`config.mk`:
```
export PLATFORM = ihp-sg13g2
export DESIGN_NAME = popcount_seq_ctrl
export DESIGN_NICKNAME = d
export VERILOG_FILES = /design/src/rtl/popcount_seq_ctrl_pkg.sv /design/src/rtl/popcount_seq_ctrl_slice_popcount.sv /design/src/rtl/popcount_seq_ctrl.sv
export SDC_FILE = /design/constraint.sdc
export NUM_CORES = 1
export LEC_CHECK = 0
export CAP_MARGIN = 5
export CORE_MARGIN = 22
export CORE_UTILIZATION = 60
export DETAILED_ROUTE_END_ITERATION = 8
export DONT_BUFFER_PORTS = 1
export PLACE_DENSITY = 0.79
export SYNTH_ARGS = -nofsm -noshare
export SYNTH_HDL_FRONTEND = slang
export SYNTH_SLANG_ARGS = --single-unit
export TNS_END_PERCENT = 5
```
`constraint.sdc`:
```
create_clock -name clk -period 6.4 [get_ports clk]
set_clock_uncertainty 0.1 [all_clocks]
set_input_delay 1.28 -clock clk [delete_from_list [all_inputs] [get_ports clk]]
set_output_delay 1.28 -clock clk [all_outputs]
set_load 0.01 [all_outputs]
```
`src/rtl/popcount_seq_ctrl_pkg.sv`:
```
// Shared types and defaults for the popcount sequencer: FSM state encoding and default slice width.
package popcount_seq_ctrl_pkg;

    typedef enum logic [1:0] {
        ST_IDLE = 2'd0,
        ST_RUN  = 2'd1,
        ST_DONE = 2'd2
    } state_t;

    localparam int SLICE_W_DEF = 8;

    function automatic int idx_width(input int n_slc);
        return (n_slc > 1) ? $clog2(n_slc) : 1;
    endfunction

endpackage

```
`src/rtl/popcount_seq_ctrl_slice_popcount.sv`:
```
// Combinational popcount of one SLICE_W-bit slice; zero latency, no flow control.
module slice_popcount
    import popcount_seq_ctrl_pkg::*;
#(
    parameter int SLICE_W = SLICE_W_DEF,
    parameter int PC_W    = $clog2(SLICE_W + 1)
) (
    input  logic [SLICE_W-1:0] slice,
    output logic [PC_W-1:0]    count
);

    always_comb begin
        count = '0;
        for (int i = 0; i < SLICE_W; i++) begin
            count = count + PC_W'(slice[i]);
        end
    end

endmodule

```
`src/rtl/popcount_seq_ctrl.sv`:
```
// Multi-cycle popcount: one shared slice counter walks the word, result after WORD_W/SLICE_W edges.
// Single word in flight; in_ready only in IDLE, result held in registers until out_ready.
module popcount_seq_ctrl
    import popcount_seq_ctrl_pkg::*;
#(
    parameter int WORD_W  = 32,
    parameter int SLICE_W = SLICE_W_DEF,
    parameter int CNT_W   = $clog2(WORD_W + 1)
) (
    input  logic              clk,
    input  logic              rst_n,
    input  logic              abort,
    input  logic              in_valid,
    output logic              in_ready,
    input  logic [WORD_W-1:0] in_data,
    output logic              out_valid,
    input  logic              out_ready,
    output logic [CNT_W-1:0]  out_count,
    output logic              out_zero,
    output logic              out_all_ones,
    output logic              busy
);

    localparam int N_SLC = WORD_W / SLICE_W;
    localparam int IDX_W = idx_width(N_SLC);
    localparam int PC_W  = $clog2(SLICE_W + 1);

    if (WORD_W % SLICE_W != 0) begin : g_bad_width
        $error("popcount_seq_ctrl: WORD_W must be a multiple of SLICE_W");
    end

    state_t                           state;
    logic [N_SLC-1:0][SLICE_W-1:0]    word_q;
    logic [IDX_W-1:0]                 idx_q;
    logic [CNT_W-1:0]                 acc_q;
    logic [PC_W-1:0]                  slice_cnt;
    logic [CNT_W-1:0]                 acc_next;

    slice_popcount #(
        .SLICE_W (SLICE_W),
        .PC_W    (PC_W)
    ) u_slice (
        .slice (word_q[idx_q]),
        .count (slice_cnt)
    );

    assign acc_next = acc_q + CNT_W'(slice_cnt);

    always_ff @(posedge clk or negedge rst_n) begin
        if (!rst_n) begin
            state        <= ST_IDLE;
            word_q       <= '0;
            idx_q        <= '0;
            acc_q        <= '0;
            in_ready     <= 1'b1;
            out_valid    <= 1'b0;
            out_count    <= '0;
            out_zero     <= 1'b0;
            out_all_ones <= 1'b0;
            busy         <= 1'b0;
        end else if (abort) begin
            // Abort outranks any handshake, including an accept in IDLE.
            state        <= ST_IDLE;
            idx_q        <= '0;
            acc_q        <= '0;
            in_ready     <= 1'b1;
            out_valid    <= 1'b0;
            out_zero     <= 1'b0;
            out_all_ones <= 1'b0;
            busy         <= 1'b0;
        end else begin
            case (state)
                ST_IDLE: begin
                    if (in_valid) begin
                        word_q   <= in_data;
                        acc_q    <= '0;
                        idx_q    <= '0;
                        state    <= ST_RUN;
                        in_ready <= 1'b0;
                        busy     <= 1'b1;
                    end
                end
                ST_RUN: begin
                    acc_q <= acc_next;
                    idx_q <= idx_q + IDX_W'(1);
                    if (idx_q == IDX_W'(N_SLC - 1)) begin
                        state        <= ST_DONE;
                        out_valid    <= 1'b1;
                        out_count    <= acc_next;
                        out_zero     <= (acc_next == '0);
                        out_all_ones <= (acc_next == CNT_W'(WORD_W));
                    end
                end
                ST_DONE: begin
                    if (out_ready) begin
                        state        <= ST_IDLE;
                        out_valid    <= 1'b0;
                        out_zero     <= 1'b0;
                        out_all_ones <= 1'b0;
                        in_ready     <= 1'b1;
                        busy         <= 1'b0;
                    end
                end
                default: begin
                    state     <= ST_IDLE;
                    in_ready  <= 1'b1;
                    out_valid <= 1'b0;
                    busy      <= 1'b0;
                end
            endcase
        end
    end

endmodule

```
After elaboration in Yosys (flattened, before gate mapping):

Index checks and enable logic that the tools add are counted.

* bits in registers: 53
* output and inout port bits: 11
* word-level logic and storage cells: 74

* $add $sub $neg: 9
* order comparisons: 1
* eq/ne operators: 9
* mux-type cells: 30
* bitwise gates (word level): 1
* reductions and logical operators: 11

Operator list (number)
* 4-bit by 1-bit adder with 4-bit output: 6
* 3-bit AND reduction: 6
* 8-bit binary-select mux with 2-bit select: 1
* 1-bit 2-to-1 mux: 12
* 2-bit 2-to-1 mux: 6
* 6-bit 2-to-1 mux: 2
* 6-bit case mux with 2 select lines: 1
* 3-bit inequality test, second input constant: 3
* 1-bit case mux with 3 select lines: 3
* 8-bit 2-to-1 mux: 1
* 6-bit by 4-bit adder with 6-bit output: 1
* 6-bit equality test, second input constant: 1
* 6-bit zero test: 1
* 2-bit case mux with 3 select lines: 1
* 3-bit nonzero test: 2
* 2-bit equality test, second input constant: 2
* 2-bit inequality test, second input constant: 2
* 1-bit case mux with 2 select lines: 2
* 2-bit case mux with 2 select lines: 1
* 2-bit by 3-bit less-than comparator with 1-bit output, second input constant: 1
* 1-bit by 1-bit adder with 2-bit output: 1
* 2-bit by 1-bit adder with 2-bit output, second input constant: 1
* 2-bit by 1-bit equality test with 1-bit output, second input constant: 1
* 2-bit zero test: 1
* 2 further kinds: 2

Logic depth before layout (Yosys ltp):

* word-level depth: 14
* mapped depth: 14

Modules after synthesis:

A second synthesis with hierarchy kept.

* cell total of the unflattened synthesis: 258
* area total of the unflattened synthesis: 5083.7 um2

By module, submodules not included
* popcount_seq_ctrl: instances 1, cells an instance 217, area an instance 4651.9 um2, seq. area each 2596.4 um2
* slice_popcount: instances 1, cells an instance 41, area an instance 431.8 um2, seq. area each 0.0 um2

Worst setup path after synthesis:

OpenSTA, ideal clock, no wires.

* path type: input to register
* start point: in abort
* end point: reg word_q[0] in the netlist's numbering
* setup time: 122 ps
* arrival: 2154 ps
* required time: 6178 ps
* setup slack: 4025 ps
* stages on the path: 4
* buffers on the path: 2
* cell sequence: buf_1 nor3_1 buf_1 mux2_1

* cells in the longest elaborated chain, start to end: 2

RTL lines
* from (decl): RTL line popcount_seq_ctrl.sv:12 `input logic abort,`
* 1-bit inverter (no line)
* 3-bit AND reduction (no line)
* to (signal assigned): RTL line popcount_seq_ctrl.sv:75 `word_q <= in_data;`
* to (decl): RTL line popcount_seq_ctrl.sv:33 `logic [N_SLC-1:0][SLICE_W-1:0] word_q;`

Every way passes these cells.
A chain may end at the register's enable or synchronous reset.

Final worst setup path:

* start point: reg idx_q[0]
* end point: reg out_all_ones

* cells in the longest elaborated chain, start to end: 14
* elaborated cells on any way between the ends: 17
* those cells by class: add/sub: 8; eq/ne: 3; mux: 5; reduce/logical: 1

RTL lines
* from (decl): RTL line popcount_seq_ctrl.sv:34 `logic [IDX_W-1:0] idx_q;`
* from (signal assigned): RTL line popcount_seq_ctrl.sv:85 `idx_q <= idx_q + IDX_W'(1);`
* 8-bit binary-select mux with 2-bit select: RTL line popcount_seq_ctrl.sv:43 `.slice (word_q[idx_q]),`
* 8-bit 2-to-1 mux (not written as such): RTL line popcount_seq_ctrl.sv:43
* 1-bit by 1-bit adder with 2-bit output: RTL line popcount_seq_ctrl_slice_popcount.sv:15 `count = count + PC_W'(slice[i]);`
* 4-bit by 1-bit adder with 4-bit output (6 in a row): RTL line popcount_seq_ctrl_slice_popcount.sv:15
* 6-bit by 4-bit adder with 6-bit output: RTL line popcount_seq_ctrl.sv:47 `assign acc_next = acc_q + CNT_W'(slice_cnt);`
* 6-bit equality test: RTL line popcount_seq_ctrl.sv:91 `out_all_ones <= (acc_next == CNT_W'(WORD_W));`
* 1-bit 2-to-1 mux: RTL line popcount_seq_ctrl.sv:86 `if (idx_q == IDX_W'(N_SLC - 1)) begin`
* 1-bit case mux with 2 select lines: RTL line popcount_seq_ctrl.sv:72 `case (state)`
* 1-bit 2-to-1 mux: RTL line popcount_seq_ctrl.sv:61 `end else if (abort) begin`
* to (signal assigned): RTL line popcount_seq_ctrl.sv:91
* to (decl): RTL line popcount_seq_ctrl.sv:20 `output logic out_all_ones,`

Parallel ways exist; a longest one is shown, timed or not. The select of a mux whose other input is x is not followed.

==> out/metrics.csv <==
stage;metric;value;unit
cells_and_area;final_cell_mix;dfrbpq_1, mux2_1, nand2_1, o21ai_1;
routing;via_per_inst;7.10;
setup_path;critPathLaunchType;register;
global_routing;antenna_found_initial;0;
hold_path;hold_path.class;register to register;
setup_path;crit_top_cell;buf_1;
synth;ys.warnings.count;1;
routing;routed.top_layer;Metal4;
setup_path;critical-path-max-stage-delay;0.40;ns
sta;hold_viol;0;
pwr;p_clk_frac;0.121;
cts;root_buffer;buf_4;
die;die_w;141;µm
routing;wl_metal3;3.91;mm
job;max_cap_violations;0;
routing;drtIter0Drc;185;
setup_path;cp_max_fo;8;
setup_path;worstPathCellList;buf_1, mux4_1, buf_1, xnor2_1, nand2_1, a21oi_1, and4_2, buf_1, nand2_1, a221oi_1, a22oi_1, a21o_1, o21ai_1;
cts;clk_latency;0.23;ns
setup_path;path_delay_family;compound AO/OA/AOI/OAI gates;
cts;post-cts-setup-buffers;0;
routing;wire_per_inst;28.0;µm
pwr;ir_drop;1.32;mV
die;coreArea;9120;µm²
placement;io_buffer_count;0;
setup_path;required;6.41;ns
sta;drv_fanout;0;
sta;period_needed;3.00;ns
global_routing;grt_pass1_vias;2306;
pwr;cellPowerDensity;179;nW/µm²
cts;clockBufferDepth;2;
cts;cts_tree;done;
cells_and_area;nNetsFinal;343;
cells_and_area;drive_gt1_frac;0.0489;
setup_path;arrival;3.00;ns
pwr;p_comb_frac;0.335;
routing;wl_metal2;4.53;mm
die;start_util;0.616;
status;status;finished, final reports clean;
cts;cts_inserted_buffers;9;
setup_path;criticalPathCategory;register to register;
pwr;p_int;729;µW
die;dieArea;19800;µm²
pwr;p_sw_frac;0.275;
synth;synth_cell_type_count;36;
pwr;seqPwrFrac;0.544;
synth;syn-cell-area;5610;µm²
global_routing;grt_pass1_wl;13.9;mm
die;num_tap_cells;0;
setup_path;slowest_stage;mux4_1;
routing;ant_nets;0;
cells_and_area;num_antenna_cells;0;
cells_and_area;fill_cells;456;
cells_and_area;final_common_cell;dfrbpq_1;
routing;drc;0;
die;die_h;141;µm
sta;fmax;334;MHz
cts;clock_sinks;53;
synth;avgSynthCellArea;18.8;µm²
cells_and_area;area_growth_syn_to_layout;0.259;%
placement;hpwl;6.63;mm
sta;tns;0;ns
global_routing;grt_max_degree;54;
synth;syn_inst;298;
routing;firstDrtPassIters;4;
sta;fin_hold_ws;0.188;ns
routing;routed_wl;8.58;mm
sta;slew_headroom;0.775;
pwr;power.leakage;244;nW
die;num_io_pins;48;
setup_path;end_kind;register;
cts;clk_pin_slew;0.05;ns
cts;cts_hold_buf;0;
routing;wl_metal4;142;µm
synth;seq_area_frac_synth;0.463;
pwr;p_sw;276;µW
sta;rsz0062_at_grt;no;
sta;slew_violations;0;
die;num_rows;25;
sta;worst_slew_pin_slew;0.564;ns
global_routing;grt_usage;0.0619;
placement;gp_congestion;0.517;
synth;syn_nets;335;
cts;cts_htree_levels;3;
cts;cts.repair.resized;0;
synth;ys_seq_elements;53;
synth;synth_top_flop_cell;dfrbpq_1;
sta;setup_viol;0;
routing;vias;2179;
setup_path;crit_buf_inv;3;
global_routing;grt_overflow;0;
sta;fin_crit_sh;0.468;
## worst paths after layout
kind	from	to	slack, ns	depth (start not counted)
hold reg to reg	acc_q[3]$_DFFE_PN0P_	acc_q[3]$_DFFE_PN0P_	0.19	2
max in group asynchronous	rst_n	acc_q[2]$_DFFE_PN0P_	5.11	0
hold / removal	acc_q[3]$_DFFE_PN0P_	acc_q[3]$_DFFE_PN0P_	0.19	2
min in group asynchronous	rst_n	word_q[4]$_DFFE_PN0P_	1.05	0
setup / recovery	idx_q[0]$_DFFE_PN0P_	out_all_ones$_DFFE_PN0P_	3.40	13
setup reg to reg	idx_q[0]$_DFFE_PN0P_	out_all_ones$_DFFE_PN0P_	3.40	13
## through the flow
step	power, mW	cell area, µm²	setup slack (ns)	instances	utilization
after floorplan	0.849	5610	4.02	298	-
after global placement	0.875	5480	3.60	295	0.601
after detailed placement	0.886	5480	3.45	295	0.601
after CTS	1.01	5630	3.46	307	0.617
after global routing	1.06	5630	3.20	307	0.617
final	1.01	5630	3.40	307	0.617
## synth_stat cells (7+ instances only)
cell type / instances / share of area
dfrbpq_1: 53 / 0.46
mux2_1: 37 / 0.12
nand2_1: 26 / 0.034
o21ai_1: 23 / 0.037
a21oi_1: 16 / 0.026
nor2_1: 16 / 0.021
xnor2_1: 13 / 0.034
inv_1: 12 / 0.012
nand3_1: 12 / 0.019
a21o_1: 10 / 0.023
buf_1: 9 / 0.012
mux4_1: 8 / 0.054
a221oi_1: 7 / 0.018
## registers in the layout (all words and copies together), names as in the netlist
register and count:
acc_q 6, in_ready 1, out_zero 1, state 2
idx_q 2, busy 1, out_count 6, word_q 32
out_valid 1, out_all_ones 1
## cells by family after synthesis
group / count (synthesis) / synth area share
buffers and inverters: 29 / 0.0533
DFF: 53 / 0.463
AOI/OAI and AO/OA: 59 / 0.110
and+or+nand+nor: 95 / 0.155
muxes: 47 / 0.181
xor gates and xnor gates: 15 / 0.0388
## cell type report
cell class	count	area [µm²]	area share
Sequential cell	53	2600	0.461
Inverter	12	65.3	0.0116
Multi-Input combinational cell	216	2720	0.483
Clock buffer	9	131	0.0232
Timing Repair Buffer	14	102	0.0181
Clock inverter	3	16.3	0.00290
## worst reg2reg max path: cells and delay by family (launching register included)
family / cells / stage delay, ns
DFF: 1 / 0.28
xor gates and xnor gates: 1 / 0.21
buffers and inverters: 3 / 0.65
AOI/OAI and AO/OA: 5 / 0.80
muxes: 1 / 0.40
and+or+nand+nor: 3 / 0.44
## power by group through the flow
stage | combinational (mW) | clock [mW] | sequential, mW
finish | 0.337 | 0.121 | 0.547
global route | 0.367 | 0.136 | 0.552
CTS | 0.333 | 0.125 | 0.548
detailed placement | 0.331 | 0 | 0.554
global placement | 0.322 | 0 | 0.553
floorplan | 0.309 | 0 | 0.540
## routing by layer
metal | vias to the layer above | GRT usage
Metal2 | 1000 | 0.155
Metal3 | 42 | 0.0997
Metal1 | 1137 | -
Metal5 | - | 0
Metal4 | 0 | 0
Note: power is estimated with default switching activity, not from simulation.
